File: src/rtl/lsq_mem_unit_pkg.sv
// Shared types for the LSQ-head memory unit: queue entry, CDB packet and FSM state codes.
package lsq_mem_unit_pkg;

  localparam int DATA_W = 32;
  localparam int ROB_W  = 4;

  localparam logic [ROB_W-1:0] ROB_NONE = '0;

  typedef struct packed {
    logic [ROB_W-1:0]  rob_entry;
    logic [DATA_W-1:0] address;
    logic [DATA_W-1:0] result;
    logic              load;
  } lsq_packet_t;

  typedef struct packed {
    logic [ROB_W-1:0]  dest_rob_entry;
    logic [DATA_W-1:0] result;
  } CDB_packet_t;

  typedef logic [2:0] mem_state_t;

  localparam mem_state_t S_IDLE     = 3'd0;
  localparam mem_state_t S_LD_REQ   = 3'd1;
  localparam mem_state_t S_LD_BCAST = 3'd2;
  localparam mem_state_t S_LD_DRAIN = 3'd3;
  localparam mem_state_t S_ST_REQ   = 3'd4;

endpackage

File: src/rtl/lsq_mem_unit_req_hold.sv
// Registered dmem request holder: loads on start, keeps req/we/addr/wdata stable until dmem_ready.
module lsq_mem_unit_req_hold
  import lsq_mem_unit_pkg::*;
(
  input  logic              clk,
  input  logic              reset,
  input  logic              start_i,
  input  logic              we_i,
  input  logic [DATA_W-1:0] addr_i,
  input  logic [DATA_W-1:0] wdata_i,
  input  logic              dmem_ready_i,
  output logic              req_o,
  output logic              we_o,
  output logic [DATA_W-1:0] addr_o,
  output logic [DATA_W-1:0] wdata_o
);

  logic              req_q, req_d;
  logic              we_q, we_d;
  logic [DATA_W-1:0] addr_q, addr_d;
  logic [DATA_W-1:0] wdata_q, wdata_d;

  always_comb begin
    req_d   = req_q;
    we_d    = we_q;
    addr_d  = addr_q;
    wdata_d = wdata_q;
    if (start_i) begin
      req_d   = 1'b1;
      we_d    = we_i;
      addr_d  = addr_i;
      wdata_d = wdata_i;
    end else if (req_q && dmem_ready_i) begin
      // Address/data stay latched after completion; only the request drops.
      req_d = 1'b0;
      we_d  = 1'b0;
    end
  end

  always_ff @(posedge clk) begin
    if (reset) begin
      req_q   <= 1'b0;
      we_q    <= 1'b0;
      addr_q  <= '0;
      wdata_q <= '0;
    end else begin
      req_q   <= req_d;
      we_q    <= we_d;
      addr_q  <= addr_d;
      wdata_q <= wdata_d;
    end
  end

  assign req_o   = req_q;
  assign we_o    = we_q;
  assign addr_o  = addr_q;
  assign wdata_o = wdata_q;

endmodule

File: src/rtl/lsq_mem_unit.sv
// LSQ head consumer: issues one dmem access at a time, broadcasts load data on the CDB,
// and commits stores only when their ROB entry is at the ROB head.
module lsq_mem_unit
  import lsq_mem_unit_pkg::*;
(
  input  logic              clk,
  input  logic              reset,
  input  logic              lsq_empty,
  input  logic              lsq_head_ready,
  input  logic              lsq_head_load,
  input  lsq_packet_t       lsq_head,
  output logic              lsq_rd_en,
  input  logic [ROB_W-1:0]  rob_head_entry,
  input  logic              rob_head_valid,
  output logic              store_commit,
  input  logic              flush,
  output logic              dmem_req,
  output logic              dmem_we,
  output logic [DATA_W-1:0] dmem_addr,
  output logic [DATA_W-1:0] dmem_wdata,
  input  logic              dmem_ready,
  input  logic [DATA_W-1:0] dmem_rdata,
  output logic              cdb_req,
  input  logic              cdb_grant,
  output CDB_packet_t       cdb_out,
  output mem_state_t        dbg_state_o
);

  // Handshakes: a dmem access completes in the cycle dmem_req && dmem_ready (rdata valid
  // then for reads); a CDB broadcast completes in the cycle cdb_req && cdb_grant. Requests
  // are held with stable payload until they complete.

  mem_state_t        state_q, state_d;
  logic [ROB_W-1:0]  tag_q, tag_d;
  logic [DATA_W-1:0] rdata_q, rdata_d;
  logic              head_ok, ld_go, st_go;
  logic [DATA_W-1:0] start_wdata;
  logic              unused_head_load;

  // lsq_head_load is the authoritative load flag; the packet copy is redundant.
  assign unused_head_load = lsq_head.load;

  assign head_ok = !lsq_empty && lsq_head_ready;
  assign ld_go   = (state_q == S_IDLE) && head_ok && lsq_head_load && !flush;
  assign st_go   = (state_q == S_IDLE) && head_ok && !lsq_head_load && rob_head_valid &&
                   (rob_head_entry == lsq_head.rob_entry);
  assign start_wdata = st_go ? lsq_head.result : '0;

  always_comb begin
    state_d = state_q;
    tag_d   = tag_q;
    rdata_d = rdata_q;
    case (state_q)
      S_IDLE: begin
        if (ld_go) begin
          state_d = S_LD_REQ;
          tag_d   = lsq_head.rob_entry;
        end else if (st_go) begin
          state_d = S_ST_REQ;
          tag_d   = lsq_head.rob_entry;
        end
      end
      S_LD_REQ: begin
        if (dmem_ready) begin
          rdata_d = dmem_rdata;
          state_d = flush ? S_IDLE : S_LD_BCAST;
        end else if (flush) begin
          state_d = S_LD_DRAIN;
        end
      end
      // The access cannot be cancelled; wait it out and drop the data.
      S_LD_DRAIN: if (dmem_ready) state_d = S_IDLE;
      S_LD_BCAST: if (cdb_grant || flush) state_d = S_IDLE;
      S_ST_REQ:   if (dmem_ready) state_d = S_IDLE;
      default:    state_d = S_IDLE;
    endcase
  end

  always_ff @(posedge clk) begin
    if (reset) begin
      state_q <= S_IDLE;
      tag_q   <= ROB_NONE;
      rdata_q <= '0;
    end else begin
      state_q <= state_d;
      tag_q   <= tag_d;
      rdata_q <= rdata_d;
    end
  end

  lsq_mem_unit_req_hold u_hold (
    .clk          (clk),
    .reset        (reset),
    .start_i      (ld_go || st_go),
    .we_i         (st_go),
    .addr_i       (lsq_head.address),
    .wdata_i      (start_wdata),
    .dmem_ready_i (dmem_ready),
    .req_o        (dmem_req),
    .we_o         (dmem_we),
    .addr_o       (dmem_addr),
    .wdata_o      (dmem_wdata)
  );

  assign lsq_rd_en    = ((state_q == S_LD_REQ) || (state_q == S_ST_REQ)) && dmem_ready && !lsq_empty;
  assign store_commit = (state_q == S_ST_REQ) && dmem_ready;
  assign cdb_req      = (state_q == S_LD_BCAST);
  assign cdb_out      = cdb_req ? CDB_packet_t'{dest_rob_entry: tag_q, result: rdata_q} : '0;
  assign dbg_state_o  = state_q;

endmodule

File: config.mk
export PLATFORM = ihp-sg13g2
export DESIGN_NAME = lsq_mem_unit
export DESIGN_NICKNAME = d
export VERILOG_FILES = /design/src/rtl/lsq_mem_unit_pkg.sv /design/src/rtl/lsq_mem_unit_req_hold.sv /design/src/rtl/lsq_mem_unit.sv
export SDC_FILE = /design/constraint.sdc
export NUM_CORES = 1
export LEC_CHECK = 0
export ABC_AREA = 1
export BUFFER_PORTS_ARGS = -buffer_cell sg13g2_buf_2
export CAP_MARGIN = 20
export CORE_MARGIN = 20
export CORE_UTILIZATION = 50
export CTS_CLUSTER_DIAMETER = 200
export DETAILED_ROUTE_END_ITERATION = 7
export PLACE_DENSITY = 0.88
export SLEW_MARGIN = 0
export SYNTH_ARGS = -nofsm -noshare
export SYNTH_HDL_FRONTEND = slang
export SYNTH_SLANG_ARGS = --single-unit
File: constraint.sdc
create_clock -name clk -period 1.57 [get_ports clk]
set_clock_uncertainty 0.2 [all_clocks]
set_input_delay 0.2355 -clock clk [delete_from_list [all_inputs] [get_ports clk]]
set_output_delay 0.2355 -clock clk [all_outputs]
set_load 0.01 [all_outputs]
==> results.yml, run 1 <==
pwr:
  comb_power_share_pct: 19.9
  clock_power_share_pct: 21.1
  swShare_pct: 20.7
  power.switching_w: 0.00140
  p_leak_nw: 360
  p_seq_share_pct: 59.0
  ir_drop_mv: 10.1
  power_density_nw_per_um2: 463
  p_int_w: 0.00535
setup_path:
  regToRegStartpoint: "dbg_state_o[0]"
  reg2reg_to: "u_hold.wdata_o[15]"
  required_ns: 1.13
  rrSetupSlack_ns: 0.11
  crit_path_max_fanout: 8
  cp.arrival_ns: 1.13
  ff2ff_path_depth: 10
  crit_path_end_kind: "primary output"
  worst-setup-path-type: "register to primary output"
  start_kind: "register"
sta:
  slew_viol_final: 0
  setup_slack_ns: 0.00129
  fmax_mhz: 637
  hold_viol_final: 0
  rsz0062_at_grt: "true"
  post-route-period-util_pct: 99.9
  tightest_slew_ns: 0.237
  slew_headroom_pct: 90.6
  fin_setup_tns_ns: 0
  finalCriticalPeriod_ns: 1.57
  setup_viol: 0
  drv_fanout: 1
layout:
  fin_cells: 1037
  final_net_count: 1146
  synthToLayoutAreaGrowth_pct: 56.3
  drive_above_1_share_pct: 37.0
  stdcell_area_um2: 14600
  final_core_util_pct: 80.8
  diodes: 0
  fillCellCount: 633
  register_area_um2: 5150
  multiInputGateArea_um2: 3210
die:
  rows: 35
  fp.coreArea_um2: 18000
  start_util_pct: 51.7
  die_w_um: 177
  dieArea_um2: 31200
  ios: 222
  die_y_um: 177
  n_tap_cell: 0
clocking:
  cts_buffer_depth: 2
  cts_tree: "built"
  cts.sinks: 105
  htreeDepth: 4
  numCtsBuffers: 17
  clk_latency_ns: 0.33
  clk_pin_slew_ns: 0.04
  clockRootBuffer: "buf_4"
place:
  portBuffers: 220
  dp.cells: 901
  gp_congestion: 0.602
  place_ws_ns: -0.0356
  place_hpwl_mm: 17.9
  place_area_um2: 12100
logic_synthesis:
  ys_types: 23
  ys_seq_area_share_pct: 55.1
  syn_area_um2: 9330
  synth_area_leaders: "dfrbpq_1, o21ai_1, a21oi_1, a21oi_2, inv_1"
  ys_ff_latch: 105
  syn_avg_cell_area_um2: 17.0
  yosysWarnings: 1
  yosysTopAreaCellShare_pct: 55.1
  yosys.area.top_type: "dfrbpq_1"
  ys_dominant_reg_cell: "dfrbpq_1"
  synth_cells: 549
drt:
  drc: 0
  num_vias: 5387
  routed_via_density: 5.19
  dr.pass1.iters: 4
  drt_iter0_markers: 371
  postRouteAntennaNets: 0
  routedWlPerCell_um: 26.4
  drt-total-wl_mm: 27.3
global_routing:
  antenna_found_initial: 0
  grt_util_all_layers_pct: 11.3
  grt_overflow: 0
  grt_pass1_vias: 5401
  grt_max_degree: 17
  grt_first_pass_wirelength_mm: 39.1
min_path:
  min_to: "dbg_state_o[1]"
  min_from: "flush"
  hp-class: "primary input to register"
  min_path_cells: 6
job:
  drv_cap: 0
run_status:
  outcome: "finished, violations left"
  violations: "max-fanout violations"
power by group through the flow:
| stage | Clock (W) | Combinational, W | Sequential (W) |
|---|---|---|---|
| finish | 0.00142 | 0.00134 | 0.00398 |
| global route | 0.00154 | 0.00144 | 0.00399 |
| CTS | 0.00145 | 0.00110 | 0.00397 |
| detailed placement | 0 | 0.000883 | 0.00401 |
| global placement | 0 | 0.000856 | 0.00401 |
| floorplan | 0 | 0.000554 | 0.00402 |
cell usage in the layout, fill, tap and decap left out:
cell type / n
a21oi_1: 70
a21oi_2: 34
buf_1: 39
buf_16: 3
buf_2: 233
buf_4: 9
buf_8: 26
dfrbpq_1: 102
dfrbpq_2: 3
dlygate4sd2_1: 1
dlygate4sd3_1: 101
inv_1: 82
inv_16: 1
inv_2: 3
inv_4: 1
nand2_1: 55
nand2_2: 32
nand2b_1: 4
nand2b_2: 1
nand3_1: 9
nor2_1: 6
nor2_2: 33
nor2b_1: 6
nor2b_2: 2
nor3_2: 3
o21ai_1: 71
tiehi: 105
xnor2_1: 1
xor2_1: 1
cell families after synthesis:
| kind of cell | Yosys count | synth area share, % |
|---|---|---|
| xor+xnor | 2 | 0.311 |
| compound gates | 175 | 19.0 |
| flops | 105 | 55.1 |
| buf+inv | 115 | 11.7 |
| simple gates | 151 | 13.7 |
| other cells | 1 | 0.0778 |
critical path: stages, from the launching register on:
cell and delay [ns]:
dfrbpq_2 0.20, inv_2 0.04, nand2_2 0.06, nor2_2 0.10, inv_4 0.12, buf_8 0.12
nor2_2 0.06, buf_2 0.10
sequential cells by signal (all words and copies together) (netlist names):
signal / count
dbg_state_o: 3
rdata_q: 32
tag_q: 4
u_hold.addr_o: 32
u_hold.req_o: 1
u_hold.wdata_o: 32
u_hold.we_o: 1
metal layers:
| layer | global-route usage (%) | wire (um) | vias to the layer above |
|---|---|---|---|
| Metal1 | - | - | 2709 |
| Metal5 | 0 | 0 | - |
| Metal3 | 15.4 | 10500 | 229 |
| Metal2 | 30.2 | 15000 | 2449 |
| Metal4 | 1.64 | 1820 | 0 |
timing repair:
action	in CTS	in global routing
setup endpoints to repair	37	88
gates resized for setup	15	53
hold buffers	102	0
setup buffers	7	4
endpoints found under the hold margin	102	0
pin swaps	2	7
per-stage QoR:
stage / hold WS (ns) / power, W
after floorplan: 0.0688 / 0.00457
after global placement: 0.0807 / 0.00486
after detailed placement: 0.0864 / 0.00490
after CTS: 0.0322 / 0.00652
after global routing: 0.0418 / 0.00696
final: 0.0519 / 0.00674
Yosys cell counts (4+ instances only):
cell,n
dfrbpq_1,105
inv_1,77
o21ai_1,71
a21oi_1,70
nand2_1,57
nor2_1,38
a21oi_2,34
nand2_2,30
buf_1,14
buf_2,10
nand3_1,9
buf_16,8
nor2b_1,8
nand2b_1,4
cell type report:
type	count	area share, %
flip-flops and latches	105	35.3
repair buffers	395	31.2
multi-input cells	328	22.0
tie cells	105	5.23
inverters	80	3.26
clock buffers	17	2.69
clock inverters	7	0.261
how the worst max path moves through the flow:
stage	start	end	slack [ns]	cells after the start
after floorplan	dbg_state_o[2]	cdb_out[10]	0.28	6
after global placement	lsq_empty	u_hold.wdata_o[18]	-0.01	11
after detailed placement	lsq_empty	u_hold.addr_o[31]	-0.04	10
after CTS	lsq_head[68]	u_hold.wdata_o[20]	0.002	13
after global routing	dbg_state_o[2]	cdb_out[30]	-0.1	7
final	dbg_state_o[2]	cdb_out[21]	0.001	7
(Power assumes the default switching activity.)
==> inputs of run 2 (changes only) <==
- CORE_UTILIZATION: 50 -> 39
- PLACE_DENSITY: 0.88 -> 0.72
==> results.yml, run 2 (synthesis gave the netlist of run 1 again) <==
setup_path:
  start_kind: "register"
  cp.arrival_ns: 1.12
  required_ns: 1.13
  worst-setup-path-type: "register to primary output"
  crit_path_max_fanout: 5
  critPathBufInv: 5
  cp_cell_sequence: "inv_2, nand2_2, nor2_2, inv_4, buf_8, buf_4, nor2_1, buf_2"
  critPathTopFamily: "buffers and inverters"
  cp_slowest_cell: "dfrbpq_2"
  critPathMaxStageDelay_ns: 0.19
  crit_path_end_kind: "primary output"
layout:
  fillCellCount: 1109
  final_net_count: 1160
  synthToLayoutAreaGrowth_pct: 61.3
  mostFrequentLayoutCells: "buf_2, tiehi, dfrbpq_1, dlygate4sd3_1, inv_1"
  drive_above_1_share_pct: 36.1
  fin_cells: 1051
  diodes: 0
  layout_commonest_cell: "buf_2"
  final_core_util_pct: 64.6
clocking:
  clk_pin_slew_ns: 0.03
  cts_buffer_depth: 2
  numCtsBuffers: 17
  htreeDepth: 4
  clk_latency_ns: 0.30
  cts_tree: "built"
  cts.sinks: 105
  clockRootBuffer: "buf_8"
sta:
  fmax_mhz: 644
  slew_headroom_pct: 92.8
  hold_viol_final: 0
  post-route-period-util_pct: 98.8
  rsz0062_at_grt: "true"
  finalCriticalPeriod_ns: 1.55
  timing.hold.ws_ns: 0.0278
  tightest_slew_ns: 0.182
  drv_fanout: 1
  setup_viol: 0
  slew_viol_final: 0
  fin_setup_tns_ns: 0
pwr:
  power.switching_w: 0.00149
  clock_power_share_pct: 30.4
  power_w: 0.00764
  power_density_nw_per_um2: 508
  comb_power_share_pct: 17.4
  swShare_pct: 19.5
  p_leak_nw: 654
  p_int_w: 0.00614
  ir_drop_mv: 14.4
  p_seq_share_pct: 52.2
die:
  fp.coreArea_um2: 23300
  die_y_um: 195
  start_util_pct: 40.0
  rows: 40
  die_w_um: 195
  dieArea_um2: 37900
  ios: 222
  n_tap_cell: 0
min_path:
  hp-class: "primary input to register"
run_status:
  violations: "max-fanout violations"
  outcome: "finished, violations left"
job:
  drv_cap: 0
global_routing:
  grt_overflow: 0
  grt_first_pass_wirelength_mm: 37.3
  grt_util_all_layers_pct: 8.81
  antenna_found_initial: 0
  grt_pass1_vias: 5266
  grt_max_degree: 17
drt:
  drt_iter0_markers: 254
  dr_wl_metal3_mm: 10.5
  metal2Wirelength_mm: 14.5
  num_vias: 5143
  dr.pass1.iters: 4
  drc: 0
  routed_via_density: 4.89
  drt-total-wl_mm: 25.6
  postRouteAntennaNets: 0
  wl_metal4_um: 552
  routedWlPerCell_um: 24.3
place:
  dp.cells: 906
  portBuffers: 220
  gp_congestion: 0.605
  place_hpwl_mm: 17.8
-- run 2: changes by cell type in the layout (fill, tap and decap cells not counted), sizes merged --
cell,change
buf,+15
dlygate4sd2,-1
-- run 2: layout make-up --
cell class                 instances  area, um2  area share (%)
inverter                          80        479            3.18
sequential                       105       5150            34.2
clock buffer                      17        749            4.98
multi-input combinational        328       3160            21.0
tie                              105        762            5.07
clock inverter                     7       38.1           0.253
timing repair buffer             409       4700            31.2
-- run 2: worst paths after layout --
path,startpoint,to,slack (ns),cells after the start
max,dbg_state_o[2],cdb_out[21],0.02,8
min,dmem_ready,u_hold.req_o,0.03,4
max reg2reg,dbg_state_o[2],rdata_q[10],0.11,9
min reg2reg,rdata_q[5],rdata_q[5],0.09,2
-- run 2: power groups by stage --
| stage | logic (W) | registers, W | clock network, W |
|---|---|---|---|
| floorplan | 0.000554 | 0.00402 | 0 |
| global placement | 0.000923 | 0.00401 | 0 |
| detailed placement | 0.000936 | 0.00401 | 0 |
| CTS | 0.00114 | 0.00398 | 0.00238 |
| global route | 0.00145 | 0.00399 | 0.00247 |
| finish | 0.00133 | 0.00398 | 0.00232 |
-- run 2: timing repair --
item,4_1_cts,5_1_grt
gates resized for setup,10,42
setup endpoints to repair,35,89
setup buffers,8,14
pin swaps,1,9
hold endpoints to repair,101,0
hold buffers,101,0
cloned,0,0
-- run 2: worst min-delay path, delay by kind of cell --
| family | cells | cell delay (ns) |
|---|---|---|
| AO/OA/AOI/OAI | 1 | 0.06 |
| AND/OR/NAND/NOR | 1 | 0.05 |
| buffers and inverters | 2 | 0.14 |
-- run 2: stage by stage --
| step | cell area (um2) | worst slack (ns) |
|---|---|---|
| after floorplan | 10100 | 0.275 |
| after global placement | 12200 | 0.00750 |
| after detailed placement | 12200 | 0.000169 |
| after CTS | 14700 | 0.00221 |
| after global routing | 15000 | -0.0544 |
| final | 15000 | 0.0183 |
-- run 2: per-layer routing --
| layer | up-vias | GRT usage [%] | part of all wire, % |
|---|---|---|---|
| Metal1 | 2739 | - | - |
| Metal2 | 2308 | 23.1 | 57 |
| Metal3 | 96 | 13.1 | 41 |
| Metal4 | 0 | 0.268 | 2.2 |
| Metal5 | - | 0 | 0 |
